`src/rtl/seg7_scan_display.sv`:
```
// ---------------------------------------------------------------------------
// seg7_scan_display
//
// Multiplexed seven-segment display controller. A value captured on a load
// strobe is shown either in hex or in unsigned decimal. Decimal values go
// through a sequential shift-add-3 (double dabble) converter, one bit per
// clock. The digits are scanned one anode at a time. Optional features are
// leading-zero blanking, per-digit decimal points and a dash pattern for
// decimal values that do not fit in the available digits.
//
// Ports:
//   clock     system clock, everything on the rising edge
//   reset     synchronous, active-high
//   value     DATA_W-bit unsigned number to display
//   load      one-cycle strobe; captures value, mode and blank_lz
//   mode      0 = hex, 1 = unsigned decimal
//   blank_lz  1 = blank leading zero digits
//   dp_mask   per-digit decimal point enables, used live (not captured)
//   busy      decimal conversion in progress
//   ovf       last decimal load needed more than DIGITS digits
//   an        anode enables, active-low, one-hot-low
//   seg       segments, active-low, bit0 = a ... bit6 = g
//   dp        decimal point, active-low
// ---------------------------------------------------------------------------
module seg7_scan_display #(
  parameter int DIGITS   = 4,
  parameter int DATA_W   = 14,
  parameter int SCAN_DIV = 50000
) (
  input  logic              clock,
  input  logic              reset,
  input  logic [DATA_W-1:0] value,
  input  logic              load,
  input  logic              mode,
  input  logic              blank_lz,
  input  logic [DIGITS-1:0] dp_mask,
  output logic              busy,
  output logic              ovf,
  output logic [DIGITS-1:0] an,
  output logic [6:0]        seg,
  output logic              dp
);

  localparam int PRE_W  = (SCAN_DIV > 1) ? $clog2(SCAN_DIV) : 1;
  localparam int IDX_W  = (DIGITS > 1) ? $clog2(DIGITS) : 1;
  // ceil(DATA_W/3) decimal digits always hold a DATA_W-bit number because
  // each decimal digit covers more than 3 bits.
  localparam int BCD_D  = (DATA_W + 2) / 3;
  // The converter is at least DIGITS wide so the digit register can always
  // be loaded straight from its low nibbles.
  localparam int EXT_D  = (BCD_D > DIGITS) ? BCD_D : DIGITS;
  localparam int BCD_W  = 4 * EXT_D;
  localparam int HEX_W  = 4 * DIGITS;
  localparam int VEXT_W = (DATA_W > HEX_W) ? DATA_W : HEX_W;
  localparam int CNT_W  = $clog2(DATA_W + 1);

  typedef enum logic {
    ST_IDLE,
    ST_CONV
  } state_t;

  // Scan state
  logic [PRE_W-1:0]  presc_q;
  logic [IDX_W-1:0]  idx_q;
  logic              wrap;

  // Conversion / capture state
  state_t            state_q;
  logic [DATA_W-1:0] bin_q;
  logic [BCD_W-1:0]  bcd_q;
  logic [CNT_W-1:0]  cnt_q;
  logic [HEX_W-1:0]  digits_q;
  logic              ovf_q;
  logic              busy_q;
  logic              mode_q;
  logic              blank_q;

  // Registered pin drivers
  logic [DIGITS-1:0] an_q;
  logic [6:0]        seg_q;
  logic              dp_q;

  // Next-state values for the pin drivers
  logic [DIGITS-1:0] an_d;
  logic [6:0]        seg_d;
  logic              dp_d;

  // Conversion datapath
  logic [BCD_W-1:0]  bcdAdj;
  logic [BCD_W-1:0]  bcdStep;
  logic [DATA_W-1:0] binStep;
  logic              stepOvf;
  logic [VEXT_W-1:0] valueExt;
  logic [HEX_W-1:0]  hexDigits;

  // Display selection helpers
  logic [DIGITS-1:0] upperZero;
  logic              zeroRun;
  logic [3:0]        curDigit;
  logic              curBlank;
  logic              curDp;

  // Hex and blank/dash segment patterns, active-low gfedcba.
  function automatic logic [6:0] decodeHex(input logic [3:0] nib);
    logic [6:0] s;
    case (nib)
      4'h0:    s = 7'h40;
      4'h1:    s = 7'h79;
      4'h2:    s = 7'h24;
      4'h3:    s = 7'h30;
      4'h4:    s = 7'h19;
      4'h5:    s = 7'h12;
      4'h6:    s = 7'h02;
      4'h7:    s = 7'h78;
      4'h8:    s = 7'h00;
      4'h9:    s = 7'h10;
      4'hA:    s = 7'h08;
      4'hB:    s = 7'h03;
      4'hC:    s = 7'h46;
      4'hD:    s = 7'h21;
      4'hE:    s = 7'h06;
      default: s = 7'h0E;
    endcase
    return s;
  endfunction

  // The prescaler holds each anode for SCAN_DIV cycles; the index moves on
  // only when the prescaler wraps.
  assign wrap = (presc_q == PRE_W'(SCAN_DIV - 1));

  always_ff @(posedge clock) begin
    if (reset) begin
      presc_q <= '0;
      idx_q   <= '0;
    end else if (wrap) begin
      presc_q <= '0;
      idx_q   <= (idx_q == IDX_W'(DIGITS - 1)) ? '0 : idx_q + IDX_W'(1);
    end else begin
      presc_q <= presc_q + PRE_W'(1);
    end
  end

  // One double-dabble step: every BCD nibble of 5 or more gets 3 added, then
  // the whole {bcd, bin} pair shifts left by one so the next binary bit
  // enters the BCD side. Any nonzero nibble above the displayable digits
  // means the value does not fit.
  always_comb begin
    bcdAdj = bcd_q;
    for (int k = 0; k < EXT_D; k++) begin
      if (bcd_q[4*k +: 4] >= 4'd5) begin
        bcdAdj[4*k +: 4] = bcd_q[4*k +: 4] + 4'd3;
      end
    end
    bcdStep = {bcdAdj[BCD_W-2:0], bin_q[DATA_W-1]};
    binStep = {bin_q[DATA_W-2:0], 1'b0};
    stepOvf = 1'b0;
    for (int k = 0; k < EXT_D; k++) begin
      if (k >= DIGITS) begin
        stepOvf = stepOvf | (bcdStep[4*k +: 4] != 4'd0);
      end
    end
  end

  // Hex digits are plain nibbles of the value, zero-extended to fill every
  // digit.
  assign valueExt  = VEXT_W'(value);
  assign hexDigits = valueExt[HEX_W-1:0];

  // Capture and conversion FSM. A hex load updates the digits at the load
  // edge. A decimal load starts DATA_W conversion steps with busy high; the
  // digits and ovf are written together on the final step, so an abort by
  // reset never leaves a partial result. Loads are ignored while converting.
  always_ff @(posedge clock) begin
    if (reset) begin
      state_q  <= ST_IDLE;
      bin_q    <= '0;
      bcd_q    <= '0;
      cnt_q    <= '0;
      digits_q <= '0;
      ovf_q    <= 1'b0;
      busy_q   <= 1'b0;
      mode_q   <= 1'b0;
      blank_q  <= 1'b0;
    end else begin
      case (state_q)
        ST_IDLE: begin
          if (load) begin
            mode_q  <= mode;
            blank_q <= blank_lz;
            if (!mode) begin
              digits_q <= hexDigits;
              ovf_q    <= 1'b0;
            end else begin
              bin_q   <= value;
              bcd_q   <= '0;
              cnt_q   <= '0;
              busy_q  <= 1'b1;
              state_q <= ST_CONV;
            end
          end
        end
        ST_CONV: begin
          bin_q <= binStep;
          bcd_q <= bcdStep;
          cnt_q <= cnt_q + CNT_W'(1);
          if (cnt_q == CNT_W'(DATA_W - 1)) begin
            digits_q <= bcdStep[HEX_W-1:0];
            ovf_q    <= stepOvf;
            busy_q   <= 1'b0;
            state_q  <= ST_IDLE;
          end
        end
        default: begin
          state_q <= ST_IDLE;
          busy_q  <= 1'b0;
        end
      endcase
    end
  end

  // upperZero[i] is set when digit i and every digit above it are zero,
  // which is exactly the leading-zero blanking condition for digit i.
  always_comb begin
    upperZero = '0;
    zeroRun   = 1'b1;
    for (int i = DIGITS - 1; i >= 0; i--) begin
      zeroRun      = zeroRun & (digits_q[4*i +: 4] == 4'd0);
      upperZero[i] = zeroRun;
    end
  end

  // Pick the digit, blanking state and decimal point for the current scan
  // index. Digit 0 is never blanked; the dash pattern overrides blanking.
  always_comb begin
    curDigit = 4'd0;
    curBlank = 1'b0;
    curDp    = 1'b0;
    for (int i = 0; i < DIGITS; i++) begin
      if (idx_q == IDX_W'(i)) begin
        curDigit = digits_q[4*i +: 4];
        curBlank = (i > 0) && upperZero[i];
        curDp    = dp_mask[i];
      end
    end
    an_d = ~(DIGITS'(1) << idx_q);
    dp_d = ~curDp;
    if (ovf_q && mode_q) begin
      seg_d = 7'h3F;
    end else if (blank_q && curBlank) begin
      seg_d = 7'h7F;
    end else begin
      seg_d = decodeHex(curDigit);
    end
  end

  // All pin drivers are registered, so they follow the scan index and the
  // digit register one cycle later. Reset turns the display fully dark.
  always_ff @(posedge clock) begin
    if (reset) begin
      an_q  <= '1;
      seg_q <= 7'h7F;
      dp_q  <= 1'b1;
    end else begin
      an_q  <= an_d;
      seg_q <= seg_d;
      dp_q  <= dp_d;
    end
  end

  assign an   = an_q;
  assign seg  = seg_q;
  assign dp   = dp_q;
  assign busy = busy_q;
  assign ovf  = ovf_q;

endmodule
```
`config.mk`:
```
export PLATFORM = ihp-sg13g2
export DESIGN_NAME = seg7_scan_display
export DESIGN_NICKNAME = d
export VERILOG_FILES = /design/src/rtl/seg7_scan_display.sv
export SDC_FILE = /design/constraint.sdc
export NUM_CORES = 1
export LEC_CHECK = 0
export BUFFER_PORTS_ARGS = -buffer_cell sg13g2_buf_1
export CORE_ASPECT_RATIO = 0.9
export CORE_MARGIN = 25
export CORE_UTILIZATION = 40
export DETAILED_ROUTE_END_ITERATION = 8
export PLACE_DENSITY = 0.6
export SYNTH_ARGS = -nofsm -noshare
export SYNTH_HDL_FRONTEND = slang
export SYNTH_SLANG_ARGS = --single-unit
```
`constraint.sdc`:
```
create_clock -name clock -period 1.15 [get_ports clock]
set_input_delay 0.115 -clock clock [delete_from_list [all_inputs] [get_ports clock]]
set_output_delay 0.115 -clock clock [all_outputs]
set_load 0.01 [all_outputs]
```
`ihp-sg13g2_excerpts/config.mk`:
```
# From ihp-sg13g2/config.mk (excerpt)
# A value set with ?= is a default, which the design's own settings replace.
export DONT_USE_CELLS += \
sg13g2_lgcp_1 \
sg13g2_sighold \
sg13g2_slgcp_1 \
sg13g2_dfrbp_2
export IO_PLACER_V ?= Metal2
export IO_PLACER_H ?= Metal3
export CORE_MARGIN ?= 17.5
export PLACE_DENSITY ?= 0.65
export MIN_ROUTING_LAYER    ?= Metal2
export MAX_ROUTING_LAYER    ?= Metal5
```
`ihp-sg13g2_excerpts/tech.lef`:
```
# From ihp-sg13g2/lef/sg13g2_tech.lef (excerpt)
LAYER Metal1
  TYPE ROUTING ;
  DIRECTION HORIZONTAL ;
  PITCH 0.42 ;
  WIDTH 0.16 ;
END Metal1
LAYER Metal2
  TYPE ROUTING ;
  DIRECTION VERTICAL ;
  PITCH 0.48 ;
  WIDTH 0.20 ;
END Metal2
LAYER Metal3
  TYPE ROUTING ;
  DIRECTION HORIZONTAL ;
  PITCH 0.42 ;
  WIDTH 0.20 ;
END Metal3
LAYER Metal4
  TYPE ROUTING ;
  DIRECTION VERTICAL ;
  PITCH 0.48 ;
  WIDTH 0.20 ;
END Metal4
LAYER Metal5
  TYPE ROUTING ;
  DIRECTION HORIZONTAL ;
  PITCH 0.42 ;
  WIDTH 0.20 ;
END Metal5
# From ihp-sg13g2/lef/sg13g2_stdcell.lef (excerpt)
SITE CoreSite
  CLASS CORE ;
  SIZE 0.48 BY 3.78 ;
END CoreSite
```
`ihp-sg13g2_excerpts/setRC.tcl`:
```
# From ihp-sg13g2/setRC.tcl (excerpt)
# Resistance in kohm and capacitance in pF, per um of wire. Final timing uses extracted values instead.
set_layer_rc -layer Metal2 -resistance 2.53519E-03 -capacitance 1.69121E-04
set_layer_rc -layer Metal3 -resistance 1.54329E-03 -capacitance 1.82832E-04
set_layer_rc -layer Metal4 -resistance 6.31424E-04 -capacitance 1.66454E-04
set_layer_rc -layer Metal5 -resistance 6.84051E-04 -capacitance 8.57431E-05
set_wire_rc -signal -resistance 2.07259E-03 -capacitance 1.73072E-04
set_wire_rc -clock -resistance 2.48603E-03 -capacitance 1.44812E-04
```
`ihp-sg13g2_excerpts/cells.lib`:
```
/* An excerpt, not the whole library; the values are those that the flow read. It holds, for a
   selection of cell families, the type with the most total area after synthesis of run 1. Some
   cells of the worst setup path after synthesis of run 1 are included. Some of that path's arcs
   have their delay table, with only the index points near the path's slews and loads. Where several
   tables fit an arc's edges, the slowest sets its delay; tables that set no delay on this path are
   left out. The other tables are samples, cut to their first index points. Other cells, attributes
   and tables are omitted. */
/* ihp-sg13g2/lib/sg13g2_stdcell_typ_1p20V_25C.lib */
library (sg13g2_stdcell_typ_1p20V_25C) {
  delay_model : table_lookup;
  capacitive_load_unit (1,pf);
  leakage_power_unit : "1pW";
  time_unit : "1ns";
  voltage_unit : "1V";
  nom_temperature : 25;
  nom_voltage : 1.2;
  operating_conditions (sg13g2_stdcell_typ_1p20V_25C) {
    process : 1;
    temperature : 25;
    voltage : 1.2;
  }
  power_lut_template (POWER_7x7ds1) {
    variable_1 : input_transition_time;
    variable_2 : total_output_net_capacitance;
  }
  lu_table_template (TIMING_DELAY_7x7ds1) {
    variable_1 : input_net_transition;
    variable_2 : total_output_net_capacitance;
  }
  power_lut_template (passive_POWER_7x1ds1) {
    variable_1 : input_transition_time;
  }
  cell (sg13g2_a21oi_1) {
    area : 9.072;
    cell_leakage_power : 114.477;
    pin (Y) {
      direction : "output";
      function : "!((A1*A2)+B1)";
      internal_power () {
        related_pin : "B1";
        rise_power (POWER_7x7ds1) {
          index_1 ("0.0186, 0.0966");
          index_2 ("0.001, 0.0234");
          values ( \
            "0.00220478, 0.00264468", \
            "0.00214634, 0.00240001" \
          );
        }
      }
    }
    pin (A1) {
      direction : "input";
      capacitance : 0.00301392;
    }
    pin (A2) {
      direction : "input";
      capacitance : 0.00304949;
    }
    pin (B1) {
      direction : "input";
      capacitance : 0.00287829;
    }
  }
  cell (sg13g2_buf_4) {
    area : 14.5152;
    pin (X) {
      direction : "output";
      function : "A";
      timing () {
        related_pin : "A";
        timing_sense : positive_unate;
        timing_type : combinational;
        cell_fall (TIMING_DELAY_7x7ds1) {
          index_1 ("0.0186, 0.0966");
          index_2 ("0.001, 0.0936, 0.156");
          values ( \
            "0.0624446, 0.126646, 0.162059", \
            "0.0998451, 0.165055, 0.200625" \
          );
        }
      }
    }
    pin (A) {
      direction : "input";
      capacitance : 0.00370215;
    }
  }
  cell (sg13g2_dfrbpq_1) {
    area : 48.9888;
    cell_leakage_power : 510.516;
    pin (Q) {
      direction : "output";
      function : "IQ";
      timing () {
        related_pin : "CLK";
        timing_sense : non_unate;
        timing_type : rising_edge;
        cell_rise (TIMING_DELAY_7x7ds1) {
          index_1 ("0.0186, 0.0966");
          index_2 ("0.001, 0.0234");
          values ( \
            "0.156312, 0.221556", \
            "0.193883, 0.259702" \
          );
        }
      }
    }
    pin (CLK) {
      direction : "input";
      capacitance : 0.00276968;
      internal_power () {
        rise_power (passive_POWER_7x1ds1) {
          index_1 ("0.0186, 0.0966, 0.174");
          values ( \
            "0.0110468, 0.0106605, 0.0106869" \
          );
        }
      }
    }
    pin (D) {
      direction : "input";
      capacitance : 0.00141962;
    }
    pin (RESET_B) {
      direction : "input";
      capacitance : 0.00508666;
    }
    ff (IQ,IQN) {
      clear : "RESET_B'";
      clocked_on : "CLK";
      next_state : "D";
    }
  }
  cell (sg13g2_nand2_1) {
    area : 7.2576;
    cell_leakage_power : 81.2456;
    pin (Y) {
      direction : "output";
      function : "!(A*B)";
    }
    pin (A) {
      direction : "input";
      capacitance : 0.00288593;
    }
    pin (B) {
      direction : "input";
      capacitance : 0.00297812;
    }
  }
  cell (sg13g2_nand4_1) {
    area : 10.8864;
    pin (Y) {
      direction : "output";
      function : "!(A*B*C*D)";
      timing () {
        related_pin : "B";
        timing_sense : negative_unate;
        timing_type : combinational;
        cell_fall (TIMING_DELAY_7x7ds1) {
          index_1 ("0.0186, 0.0966, 0.174");
          index_2 ("0.001, 0.0234");
          values ( \
            "0.0712232, 0.249198", \
            "0.0971045, 0.281225", \
            "0.115536, 0.311595" \
          );
        }
      }
    }
    pin (A) {
      direction : "input";
      capacitance : 0.00287103;
    }
    pin (B) {
      direction : "input";
      capacitance : 0.00301034;
    }
    pin (C) {
      direction : "input";
      capacitance : 0.00302907;
    }
    pin (D) {
      direction : "input";
      capacitance : 0.00299934;
    }
  }
  cell (sg13g2_nor2_2) {
    area : 10.8864;
    pin (Y) {
      direction : "output";
      function : "!(A+B)";
      timing () {
        related_pin : "B";
        timing_sense : negative_unate;
        timing_type : combinational;
        cell_rise (TIMING_DELAY_7x7ds1) {
          index_1 ("0.0186, 0.0966, 0.174");
          index_2 ("0.001, 0.0234");
          values ( \
            "0.0310609, 0.0993172", \
            "0.0515849, 0.133242", \
            "0.062146, 0.161613" \
          );
        }
      }
    }
    pin (A) {
      direction : "input";
      capacitance : 0.00580332;
    }
    pin (B) {
      direction : "input";
      capacitance : 0.00560432;
    }
  }
  cell (sg13g2_xor2_1) {
    area : 14.5152;
    pin (X) {
      direction : "output";
      function : "(A^B)";
      timing () {
        related_pin : "B";
        timing_sense : positive_unate;
        timing_type : combinational;
        when : "!A";
        cell_fall (TIMING_DELAY_7x7ds1) {
          index_1 ("0.0186, 0.0966, 0.174");
          index_2 ("0.001, 0.0234");
          values ( \
            "0.0809645, 0.141876", \
            "0.112178, 0.174534", \
            "0.133433, 0.197358" \
          );
        }
      }
    }
    pin (A) {
      direction : "input";
      capacitance : 0.00574527;
    }
    pin (B) {
      direction : "input";
      capacitance : 0.00513561;
    }
  }
}
```
### Word level (Yosys, flattened, before mapping)

Memory sizes are Yosys's and may differ from the RTL's.
Index checks and enable logic that the tools add are counted.

| word-level totals | value |
|---|---|
| word-level logic and storage cells | 101 |
| bits in latches | 0 |
| memories kept | 1 |
| bits in read-only memories | 112 |
| register bits | 89 |
| RAM bits | 0 |
| output and inout bits | 14 |
| input port bits | 23 |

| operators by class | value |
|---|---|
| $mul | 0 |
| add/subtract/negate cells | 8 |
| bitwise operators | 5 |
| eq/ne operators | 9 |
| multiplexer cells | 44 |
| shifts and indexed selects | 1 |
| div/mod/pow operators | 0 |
| reductions and logical operators | 13 |
| magnitude comparators | 5 |

Memory list:

| name | depth | bits a word | rd ports | clocked after memory_dff | wr ports | RTL line | text |
|---|---|---|---|---|---|---|---|
| (name not given) | 16 | 7 | 1 | 0 | 0 | 106 | `case (nib)` |

Operator list:

| operator | number |
|---|---|
| $mux W16 | 3 |
| $mux W20 | 2 |
| $mux W4 | 10 |
| $pmux W20 S2 | 1 |
| $pmux W16 S2 | 1 |
| $mux W14 | 2 |
| $pmux W14 S2 | 1 |
| $ge A4 B3 Y1 const B | 5 |
| $add A16 B1 Y16 const B | 1 |
| $add A4 B2 Y4 const B | 4 |
| $eq A16 B16 Y1 const B | 1 |
| $mux W1 | 16 |
| $mux W7 | 2 |
| $logic_not A4 Y1 | 3 |
| $pmux W4 S2 | 1 |
| $ne A2 B2 Y1 const B | 3 |
| $pmux W1 S2 | 3 |
| $reduce_and A3 Y1 | 2 |
| $add A4 B1 Y4 const B | 1 |
| $eq A2 B2 Y1 const B | 2 |
| $eq A4 B4 Y1 const B | 1 |
| $not A4 Y4 | 1 |
| $reduce_and A2 Y1 | 2 |
| $reduce_bool A4 Y1 | 1 |
| other kinds (13) | 16 |

### Depth between registers and ports, before layout

Gate-level depths: netlist of run 1.

| depth | value |
|---|---|
| depth after elaboration | 9 |
| mapped depth | 8 |
| mapped depth without buffers | 5 |

### Least setup slack after synthesis of run 1

Ideal clock, no wire load.

| timing path | value |
|---|---|
| kind | reg-to-reg |
| from | register presc_q[1] |
| to | register presc_q[13] |
| data required time | 1.030 ns |
| clock period less this slack | 1.103 ns |
| path buffers | 1 |
| setup time | 0.120 ns |
| stages on the path, launching flop included | 7 |
| arrival | 0.983 ns |
| setup slack | 0.047 ns |
| path through | dfrbpq_1 nand4_1 buf_4 nor4_2 nand4_1 xor2_1 nor2_2 |

| on the way | value |
|---|---|
| longest elaborated chain between the ends | 2 |
| elaborated cells between the ends (all ways) | 3 |
| those cells by class | 1 x add/sub; 1 x eq/ne; 1 x reduce/logical |

Ends and longest elaborated chain:

| element | RTL line | text |
|---|---|---|
| start, declared | 63 | `logic [PRE_W-1:0] presc_q;` |
| start signal, assigned | 139 | `presc_q <= presc_q + PRE_W'(1);` |
| branches (longest 2 deep; another with $add A16 B1 Y16) | -- |  |

Parallel ways; which one is timed is not known.
A chain may end at the register's enable or synchronous reset.

### Final worst setup path of run 1

| timing path | value |
|---|---|
| from | register presc_q[3] |
| to | register presc_q[11] |

The elaborated chain is that of the path after synthesis.

### The excerpt's cells in the synthesized netlist of run 1

Instances and area:

| cell | number | area (µm²) |
|---|---|---|
| dfrbpq_1 | 89 | 4360.0 |
| a21oi_1 | 54 | 489.9 |
| nand2_1 | 65 | 471.7 |
| xor2_1 | 8 | 116.1 |
| nand4_1 | 3 | 32.7 |
| buf_4 | 1 | 14.5 |
| nor2_2 | 1 | 10.9 |
| other types (26) | 288 | 2927.7 |
| all cells | 509 | 8423.5 |

### Worst setup path after synthesis of run 1, arc by arc

Ideal clock, no wire load.

| launch | value |
|---|---|
| kind | reg-to-reg |
| clock arrival at the launching flip-flop | 0.0000 ns |

Arcs:

| cell | timing arc | edges | slew at the input (ns) | fanout | load capacitance (pF) | cell delay (ns) | output arrival (ns) |
|---|---|---|---|---|---|---|---|
| dfrbpq_1 | CLK -> Q | rise -> rise | 0.0000 | 4 | 0.0144 | 0.1864 | 0.1864 |
| nand4_1 | B -> Y | rise -> fall | 0.0687 | 1 | 0.0036 | 0.1085 | 0.2949 |
| buf_4 | A -> X | fall -> fall | 0.0857 | 6 | 0.0222 | 0.1095 | 0.4044 |
| nor4_2 | C -> Y | fall -> rise | 0.0338 | 7 | 0.0234 | 0.2307 | 0.6351 |
| nand4_1 | D -> Y | rise -> fall | 0.2551 | 1 | 0.0050 | 0.1753 | 0.8103 |
| xor2_1 | B -> X | fall -> fall | 0.1073 | 1 | 0.0055 | 0.1276 | 0.9379 |
| nor2_2 | B -> Y | fall -> rise | 0.0668 | 1 | 0.0014 | 0.0452 | 0.9831 |

| end of the path | value |
|---|---|
| arrival | 0.9831 ns |
| data required time | 1.0298 ns |
| setup slack | 0.0468 ns |

==> impl_metrics.json, run 1 <==
{
  "place_ws_ns": -0.0348,
  "use_metal4_pct": 0,
  "taps": 0,
  "first_pass_iters": 4,
  "grt_max_degree": 17,
  "fmax_mhz": 913,
  "cts_max_level": 4,
  "track_usage_pct": 5.25,
  "cp_cell_sequence": "nand4_1 -> nor4_2 -> buf_1 -> nand2_1 -> xor2_1 -> nor2_1",
  "max-slew-margin-rel_pct": 90.7,
  "seq_area_frac_synth_pct": 51.8,
  "gp_congestion": 0.465,
  "cts_buffers": 17,
  "finalHoldViolations": 0,
  "violations": "fanout limit",
  "layout-drive-gt1-share_pct": 6.60,
  "yosysTopAreaCellShare_pct": 51.8,
  "whs_ns": 0.0130,
  "fin_skew_ns": 0.00921,
  "clock_path_buffers": 2,
  "synth_mux_area_share_pct": 5.06,
  "num_rows": 36,
  "mostFrequentLayoutCell": "buf_1",
  "grt_pass1_vias": 3942,
  "hold_end": "bin_q[5]",
  "clock_latency_ns": 0.30,
  "via_per_inst": 5.42,
  "dieWidth_um": 203,
  "hold_class": "primary input to flip-flop",
  "antenna_found_initial": 0,
  "synth_xor_area_share_pct": 3.62,
  "finalNetCount": 715,
  "setup_viol": 0,
  "ant_nets": 0,
  "maxCapViolations": 0,
  "synthDistinctLibCells": 33,
  "synth_compound_area_share_pct": 12.9,
  "via_count": 3780,
  "numClockSinks": 89,
  "layout_setup_ws_ns": 0.0546,
  "multiInputGateArea_sq_um": 3650,
  "initial_core_util_pct": 40.7,
  "diodes": 0,
  "core_sq_um": 20700,
  "clk_pin_slew_worst_paths_ns": 0.03,
  "ios": 37,
  "synth-simple-area-share_pct": 21.4,
  "area_delta_synth_final_pct": 25.4,
  "cp_slowest_cell": "nor4_2",
  "pwr_density_cell_nw_per_um2": 743,
  "ff_latch_area_sq_um": 4370,
  "rsz0062_at_grt": "yes",
  "drv_fanout": 1,
  "cp.arrival_ns": 1.27,
  "drv_slew": 0,
  "synth-main-ff-cell": "dfrbpq_1",
  "hold_path_depth": 3,
  "critPathKind": "flip-flop to flip-flop",
  "drt_iter0_markers": 214,
  "top_usage_layer": "Metal2",
  "final_cell_mix": "buf_1 (98), tiehi (89), dfrbpq_1 (86)",
  "clockRootBuffer": "buf_8",
  "grt_pass1_wl_mm": 23.9,
  "portBuffers": 36,
  "cts_tree": "built",
  "vdd_ir_drop_max_mv": 20.5,
  "synth.ff_latch_count": 89,
  "crit_family": "simple AND/OR/NAND/NOR gates",
  "critPathMaxStageDelay_ns": 0.25,
  "grt_overflow": 0,
  "grt_use_metal3_pct": 7.73,
  "placedCellCount": 665,
  "wl_mm": 14.5,
  "synth_top_area_cell": "dfrbpq_1",
  "r2r_slack_ns": 0.05,
  "p_leak_nw": 683,
  "post_drt_wl_per_cell_um": 20.8,
  "filler_cell_count": 1210,
  "worst_r2r_endpoint": "presc_q[11]",
  "synthTopCellsByArea": "dfrbpq_1 (52%), a21oi_1 (5.8%), nand2_1 (5.6%)",
  "syn_area_sq_um": 8420,
  "crit_path_max_fanout": 5,
  "reg2reg_depth": 6,
  "die_y_um": 188,
  "utilization_pct": 51.0,
  "worstReg2RegStart": "presc_q[3]",
  "start_kind": "flip-flop",
  "crit_buf_inv": 1,
  "fin_crit_ns": 1.10,
  "final_cells": 697,
  "worst_slew_pin_slew_ns": 0.233,
  "syn_avg_cell_area_sq_um": 16.6,
  "critPathCaptureType": "flip-flop",
  "drc": 0,
  "outcome": "finished, violations left",
  "grt_use_metal2_pct": 13.9,
  "dieArea_sq_um": 38100,
  "synthCells": 509,
  "required_ns": 1.32,
  "hpwl_mm": 11.2,
  "min_from": "value[5]",
  "yosysWarnings": 1,
  "synth_comb_area_leader": "simple AND/OR/NAND/NOR gates",
  "fin_crit_sh_pct": 95.3
}
-- state kept, by name (all words and copies together), names as in the netlist --
| register | cells |
|---|---|
| idx_q | 2 |
| busy | 1 |
| presc_q | 16 |
| an | 4 |
| state_q | 1 |
| bin_q | 14 |
| cnt_q | 4 |
| blank_q | 1 |
| bcd_q | 20 |
| dp | 1 |
| digits_q | 16 |
| mode_q | 1 |
| seg | 7 |
| ovf | 1 |
-- how the worst max path moves through the flow --
stage                           from     endpoint  slack, ns  cells after the start
final                     presc_q[3]  presc_q[11]       0.05                      6
after detailed placement     state_q     bin_q[4]      -0.03                      5
after global placement       state_q     bin_q[4]       0.02                      5
after global routing      presc_q[5]     idx_q[1]      -0.02                      6
after CTS                   idx_q[0]       seg[0]      0.008                      6
after floorplan           presc_q[1]  presc_q[13]       0.05                      6
-- layer usage --
layer	wire length (um)	share of wire, %	up-vias
Metal5	0	0	-
Metal4	320	2.2	0
Metal3	5950	41	61
Metal2	8200	57	1619
Metal1	-	-	2100
-- metrics by stage --
stage	power (mW)	instance area, sq um	setup TNS (ns)
6_report	7.85	10600	0
5_1_grt	8.11	10600	-0.0439
4_1_cts	7.91	10500	0
3_5_place_dp	4.82	9660	-0.212
3_3_place_gp	4.81	9660	0
2_1_floorplan	4.63	9060	0
-- power by group --
group          total [mW]  switching (mW)  internal (mW)
registers            4.34          0.0403           4.29
logic               0.457           0.256          0.201
clock network        3.06           0.963           2.10
-- cell type report --
class,instances,area share (%)
Multi-Input combinational cell,366,34.5
Clock inverter,7,0.361
Clock buffer,17,7.09
Tie cell,89,6.11
Sequential cell,89,41.3
Inverter,9,0.464
Timing Repair Buffer,120,10.2
-- repair_timing --
item | 4_1_cts | 5_1_grt
endpoints found under the setup margin | 8 | 47
endpoints found under the hold margin | 2 | 0
pin swaps | 0 | 5
resized for setup | 1 | 12
setup buffers | 0 | 6
hold buffers | 2 | 0
-- cells by family (layout without fill, tap and decap cells) --
family | after synthesis | in the layout
simple gates | 215 | 215
compound gates | 112 | 112
other cells | 1 | 89
flops | 89 | 89
buf+inv | 53 | 153
mux | 18 | 18
xor+xnor | 21 | 21
-- worst register-to-register path: cells and delay by family, from the launching register on --
family,cells,stage delay (ns)
simple gates,4,0.54
xor+xnor,1,0.11
flops,1,0.19
buf+inv,1,0.14
-- synthesized netlist by cell type (all sizes together) (9+ instances only) --
| master | count |
|---|---|
| nand3 | 25 |
| xnor2 | 13 |
| mux2 | 13 |
| a21oi | 54 |
| o21ai | 30 |
| nand2b | 11 |
| nor3 | 17 |
| buf | 44 |
| a22oi | 20 |
| nor2b | 17 |
| nand2 | 65 |
| inv | 9 |
| dfrbpq | 89 |
| nor2 | 56 |
Note: power is estimated with default switching activity, not from simulation.
==> run 2: changes to the inputs <==
PLACE_DENSITY = 0.58   (was 0.6)
clock period = 1.2 ns   (was 1.15 ns; I/O delays follow)
==> run 2 against run 1 <==
Net effect:
- total power fell by 4.3%
- sequential power fell by 4%
- critical path depth increased by 2
- the run still ends with fanout limit unresolved
- via count increased by 0.45%
- core utilization fell by 0.95 points
- fmax shrank 1.5%
- clock power shrank 4%
- worst hold slack worse by 0.0011 ns
- final cell count is 1.7% lower
- critical endpoint unchanged
- register-to-register slack improved by 0.03 ns
- combinational power fell by 10%
==> impl_metrics.json, run 2 (synthesis gave the netlist of run 1 again) <==
{
  "maxCapViolations": 0,
  "vdd_ir_drop_max_mv": 15.2,
  "fin_skew_ns": 0.00531,
  "drv_fanout": 1,
  "pwr-share-clk_pct": 39.3,
  "power_switching_mw": 1.22,
  "multiInputGateArea_sq_um": 3630,
  "hold_class": "primary input to flip-flop",
  "gp_congestion": 0.465,
  "clock_latency_ns": 0.30,
  "grt_pass1_vias": 3872,
  "ant_nets": 0,
  "grt_overflow": 0,
  "crit_buf_inv": 3,
  "violations": "fanout limit",
  "fin_crit_ns": 1.11,
  "cts_max_level": 4,
  "mostFrequentLayoutCell": "tiehi",
  "grt_pass1_wl_mm": 24.2,
  "dieArea_sq_um": 38100,
  "filler_cell_count": 1194,
  "die_y_um": 188,
  "taps": 0,
  "drv_slew": 0,
  "top_regs": "bcd_q: 20 flops, digits_q: 16 flops, presc_q: 16 flops",
  "drt_iter0_markers": 195,
  "final_cell_mix": "tiehi (89), dfrbpq_1 (88), buf_1 (85)",
  "wl_mm": 14.9,
  "via_per_inst": 5.54,
  "critPathMaxStageDelay_ns": 0.21,
  "pwr_density_cell_nw_per_um2": 725,
  "p_leak_nw": 697,
  "clock_path_buffers": 2,
  "diodes": 0,
  "dieWidth_um": 203,
  "sw_frac_of_total_pct": 16.2,
  "outcome": "finished, violations left",
  "finalHoldViolations": 0,
  "required_ns": 1.37,
  "whs_ns": 0.0119,
  "max-slew-margin-rel_pct": 92.6,
  "critPathKind": "flip-flop to flip-flop",
  "portBuffers": 36,
  "crit_path_max_fanout": 5,
  "core_sq_um": 20700,
  "p_comb_share_pct": 5.5,
  "grt_max_degree": 17,
  "fin_crit_sh_pct": 92.7,
  "ff_latch_area_sq_um": 4360,
  "via_count": 3797,
  "post_drt_wl_per_cell_um": 21.7,
  "hpwl_mm": 11.5,
  "regMostFlops": "bcd_q",
  "area_delta_synth_final_pct": 23.1,
  "track_usage_pct": 5.38,
  "drc": 0,
  "ios": 37,
  "numClockSinks": 89,
  "cts_tree": "built",
  "start_kind": "flip-flop",
  "largest_reg_flops": 20,
  "antenna_found_initial": 0,
  "fmax_mhz": 899,
  "worst_slew_pin_slew_ns": 0.187,
  "setup_viol": 0,
  "critPathCaptureType": "flip-flop",
  "initial_core_util_pct": 40.7,
  "layout-drive-gt1-share_pct": 5.99,
  "cp_slowest_cell": "dfrbpq_1",
  "clockRootBuffer": "buf_8",
  "first_pass_iters": 4,
  "fin_setup_tns_ns": 0,
  "rsz0062_at_grt": "no",
  "clk_pin_slew_worst_paths_ns": 0.03,
  "cp.arrival_ns": 1.29,
  "finalNetCount": 703,
  "seq_power_share_pct": 55.3,
  "cts_buffers": 17,
  "path_common_cell": "buf_1",
  "p_int_mw": 6.30,
  "crit_family": "simple AND/OR/NAND/NOR gates",
  "num_rows": 36,
  "cp_cell_sequence": "nand3_1 -> buf_1 -> nor4_2 -> buf_2 -> buf_1 -> nand2_1 -> xor2_1 -> nor2_1"
}
## run 2: worst reg2reg max path: cells and delay by family, from the launching register on
| family | cells | stage delay, ns |
|---|---|---|
| buffers and inverters | 3 | 0.32 |
| and+or+nand+nor | 4 | 0.36 |
| DFF | 1 | 0.21 |
| xor gates and xnor gates | 1 | 0.10 |
## run 2: routing by layer
| layer | vias up | GRT usage, % | wire length, um |
|---|---|---|---|
| Metal2 | 1662 | 14.1 | 8540 |
| Metal4 | 0 | 0 | 202 |
| Metal1 | 2077 | - | - |
| Metal3 | 58 | 8.03 | 6140 |
| Metal5 | - | 0 | 0 |
## run 2: metrics by stage
stage          instances  setup WS (ns)  util (%)  cell area (sq um)  power (mW)
2_1_floorplan        597         0.0968         -               9060        4.44
3_3_place_gp         651         0.0542      45.7               9460        4.59
3_5_place_dp         651         0.0231      45.7               9460        4.59
4_1_cts              678         0.0171      49.7              10300        7.56
5_1_grt              685       0.000808      50.1              10400        7.75
6_report             685         0.0879      50.1              10400        7.52
## run 2: power by group through the flow
stage	clock network (mW)	logic, mW	registers [mW]
6_report	2.95	0.411	4.16
3_5_place_dp	0	0.398	4.19
4_1_cts	3.00	0.406	4.16
3_3_place_gp	0	0.396	4.19
5_1_grt	3.12	0.466	4.16
2_1_floorplan	0	0.256	4.18
## run 2: path summary, 6_finish.rpt
path                     from           to  slack [ns]  cells after the start
setup reg to reg   presc_q[8]  presc_q[11]        0.09                      8
hold reg to reg   digits_q[7]  digits_q[7]        0.31                      2
hold / removal       value[8]     bin_q[8]        0.01                      3
setup / recovery   presc_q[8]  presc_q[11]        0.09                      8
## run 2: final cells by class
cell class	instances	area share (%)
Clock inverter	7	0.367
Inverter	9	0.472
Tie cell	89	6.23
Clock buffer	17	7.23
Multi-Input combinational cell	366	35.0
Timing Repair Buffer	108	8.68
Sequential cell	89	42.1
## run 2: repair_timing
item,CTS,global route
setup buffers,0,6
hold buffers,3,1
gates resized for setup,0,6
endpoints found under the setup margin,0,42
hold endpoints to repair,3,1
==> run 3: changes to the inputs <==
clock period = 1.4 ns   (was 1.2 ns; I/O delays follow)
==> run 3 against run 2 <==
Net effect:
- the run still ends with fanout limit unresolved
- fmax shrank 13%
- core utilization shrank 1.4 points
- sequential power shrank 14%
- wire length shrank 3.3%
- die area is the same
- first-iteration DRC count shrank 33%
- count of clock-buffer cells in the layout is the same
- non-clock buffer count shrank 28
- critical path depth shrank 2
- combinational power shrank 21%
==> impl_metrics.json, run 3 (synthesis gave the netlist of run 1 again) <==
{
  "outcome": "finished, violations left",
  "violations": "fanout limit",
  "dieWidth_um": 203,
  "ff_latch_area_sq_um": 4360,
  "fmax_mhz": 787,
  "max-slew-margin-rel_pct": 82.7,
  "finalNetCount": 675,
  "track_usage_pct": 5.23,
  "vdd_ir_drop_max_mv": 23.5,
  "portBuffers": 36,
  "grt_pass1_vias": 3726,
  "placedCellCount": 633,
  "dieArea_sq_um": 38100,
  "top_regs": "bcd_q: 20 flops, digits_q: 16 flops, presc_q: 16 flops",
  "drc": 0,
  "critPathMaxStageDelay_ns": 0.22,
  "filler_cell_count": 1203,
  "reg2reg_depth": 6,
  "layout_setup_ws_ns": 0.129,
  "p_total_mw": 6.40,
  "cp_cell_sequence": "nand3_1 -> or4_1 -> nor3_1 -> or2_1 -> buf_2 -> nor2_1",
  "setup_viol": 0,
  "cts_setup_buffers": 0,
  "antenna_found_initial": 0,
  "finalHoldViolations": 0,
  "largest_reg_flops": 20,
  "drv_fanout": 1,
  "worst_slew_pin_slew_ns": 0.434,
  "clock_latency_ns": 0.30,
  "multiInputGateArea_sq_um": 3620,
  "sw_frac_of_total_pct": 16.0,
  "ant_nets": 0,
  "ios": 37,
  "fin_crit_sh_pct": 90.8,
  "die_y_um": 188,
  "wl_mm": 14.4,
  "utilization_pct": 48.7,
  "cp_num_cells": 6,
  "crit_buf_inv": 1,
  "taps": 0,
  "regMostFlops": "bcd_q",
  "maxCapViolations": 0,
  "ctsResizeCount": 0,
  "hold_path_depth": 3,
  "cp_slowest_cell": "dfrbpq_1",
  "initial_core_util_pct": 40.7,
  "p_leak_nw": 713,
  "cts_max_level": 4,
  "p_int_mw": 5.37,
  "clk_pin_slew_worst_paths_ns": 0.03,
  "whs_ns": 0.0270,
  "gp_congestion": 0.464,
  "clock_path_buffers": 2,
  "diodes": 0,
  "final_cells": 657,
  "p_comb_share_pct": 5.1,
  "core_sq_um": 20700,
  "layout-drive-gt1-share_pct": 4.11,
  "seq_power_share_pct": 55.7,
  "place_ws_ns": 0.108,
  "area_delta_synth_final_pct": 19.8,
  "num_rows": 36,
  "critPathCaptureType": "flip-flop",
  "grt_max_degree": 17,
  "fin_setup_tns_ns": 0,
  "first_pass_iters": 4,
  "critPathKind": "flip-flop to flip-flop",
  "via_count": 3695,
  "crit_family": "simple AND/OR/NAND/NOR gates",
  "crit_path_max_fanout": 8,
  "hpwl_mm": 11.3,
  "postPlaceCellArea_sq_um": 9300,
  "drt_iter0_markers": 130,
  "pwr_density_cell_nw_per_um2": 634,
  "post_drt_wl_per_cell_um": 21.9,
  "rsz0062_at_grt": "no",
  "via_per_inst": 5.62,
  "fin_skew_ns": 0.00684,
  "drv_slew": 0,
  "pwr-share-clk_pct": 39.2,
  "cts_hold_buf": 0,
  "final_cell_mix": "dfrbpq_1 (89), tiehi (89), buf_1 (72)",
  "cts_buffers": 17,
  "hold_class": "primary input to flip-flop",
  "clockRootBuffer": "buf_8",
  "grt_pass1_wl_mm": 23.4,
  "fin_crit_ns": 1.27,
  "start_kind": "flip-flop",
  "cts_tree": "built",
  "fin_area_sq_um": 10100,
  "required_ns": 1.58,
  "cp.arrival_ns": 1.45,
  "numClockSinks": 89,
  "grt_overflow": 0,
  "power_switching_mw": 1.02
}
==> run 3: cell types whose count changed in the layout (fill, tap and decap cells not counted) <==
cell	previous run	this run
buf_2	14	6
nor2_1	54	55
nor2_2	2	1
dfrbpq_1	88	89
or2_2	1	0
buf_4	3	0
buf_1	85	72
or2_1	2	3
dfrbpq_2	1	0
dlygate4sd3_1	4	0
==> run 3: path summary, 6_finish.rpt <==
path                    from    endpoint  slack (ns)
setup / recovery  presc_q[6]  presc_q[9]        0.13
hold / removal      value[6]    bin_q[6]        0.03
setup reg to reg  presc_q[6]  presc_q[9]        0.13
hold reg to reg   presc_q[0]  presc_q[0]        0.31
==> run 3: per-layer routing <==
metal	share of wire [%]	wire [um]	vias to the layer above	track usage [%]
Metal2	57	8210	1613	13.7
Metal5	0	0	-	0
Metal4	1.8	255	0	0
Metal3	41	5910	65	7.88
Metal1	-	-	2017	-
==> run 3: worst reg2reg max path, stage delays in order (launching register included) <==
cell and delay (ns):
dfrbpq_1 0.22, nand3_1 0.13, or4_1 0.20, nor3_1 0.18
or2_1 0.21, buf_2 0.16, nor2_1 0.05
==> run 3: area by class of cell <==
type,count,share of cell area (%)
inverters,9,0.486
repair buffers,80,6.19
clock inverters,7,0.378
tie cells,89,6.40
multi-input cells,366,35.9
clock buffers,17,7.43
flip-flops and latches,89,43.2
==> run 3: power by group through the flow <==
stage	registers [mW]	logic, mW	clock network [mW]
2_1_floorplan	3.59	0.219	0
3_3_place_gp	3.59	0.323	0
3_5_place_dp	3.59	0.327	0
4_1_cts	3.56	0.328	2.57
5_1_grt	3.57	0.371	2.66
6_report	3.56	0.325	2.51
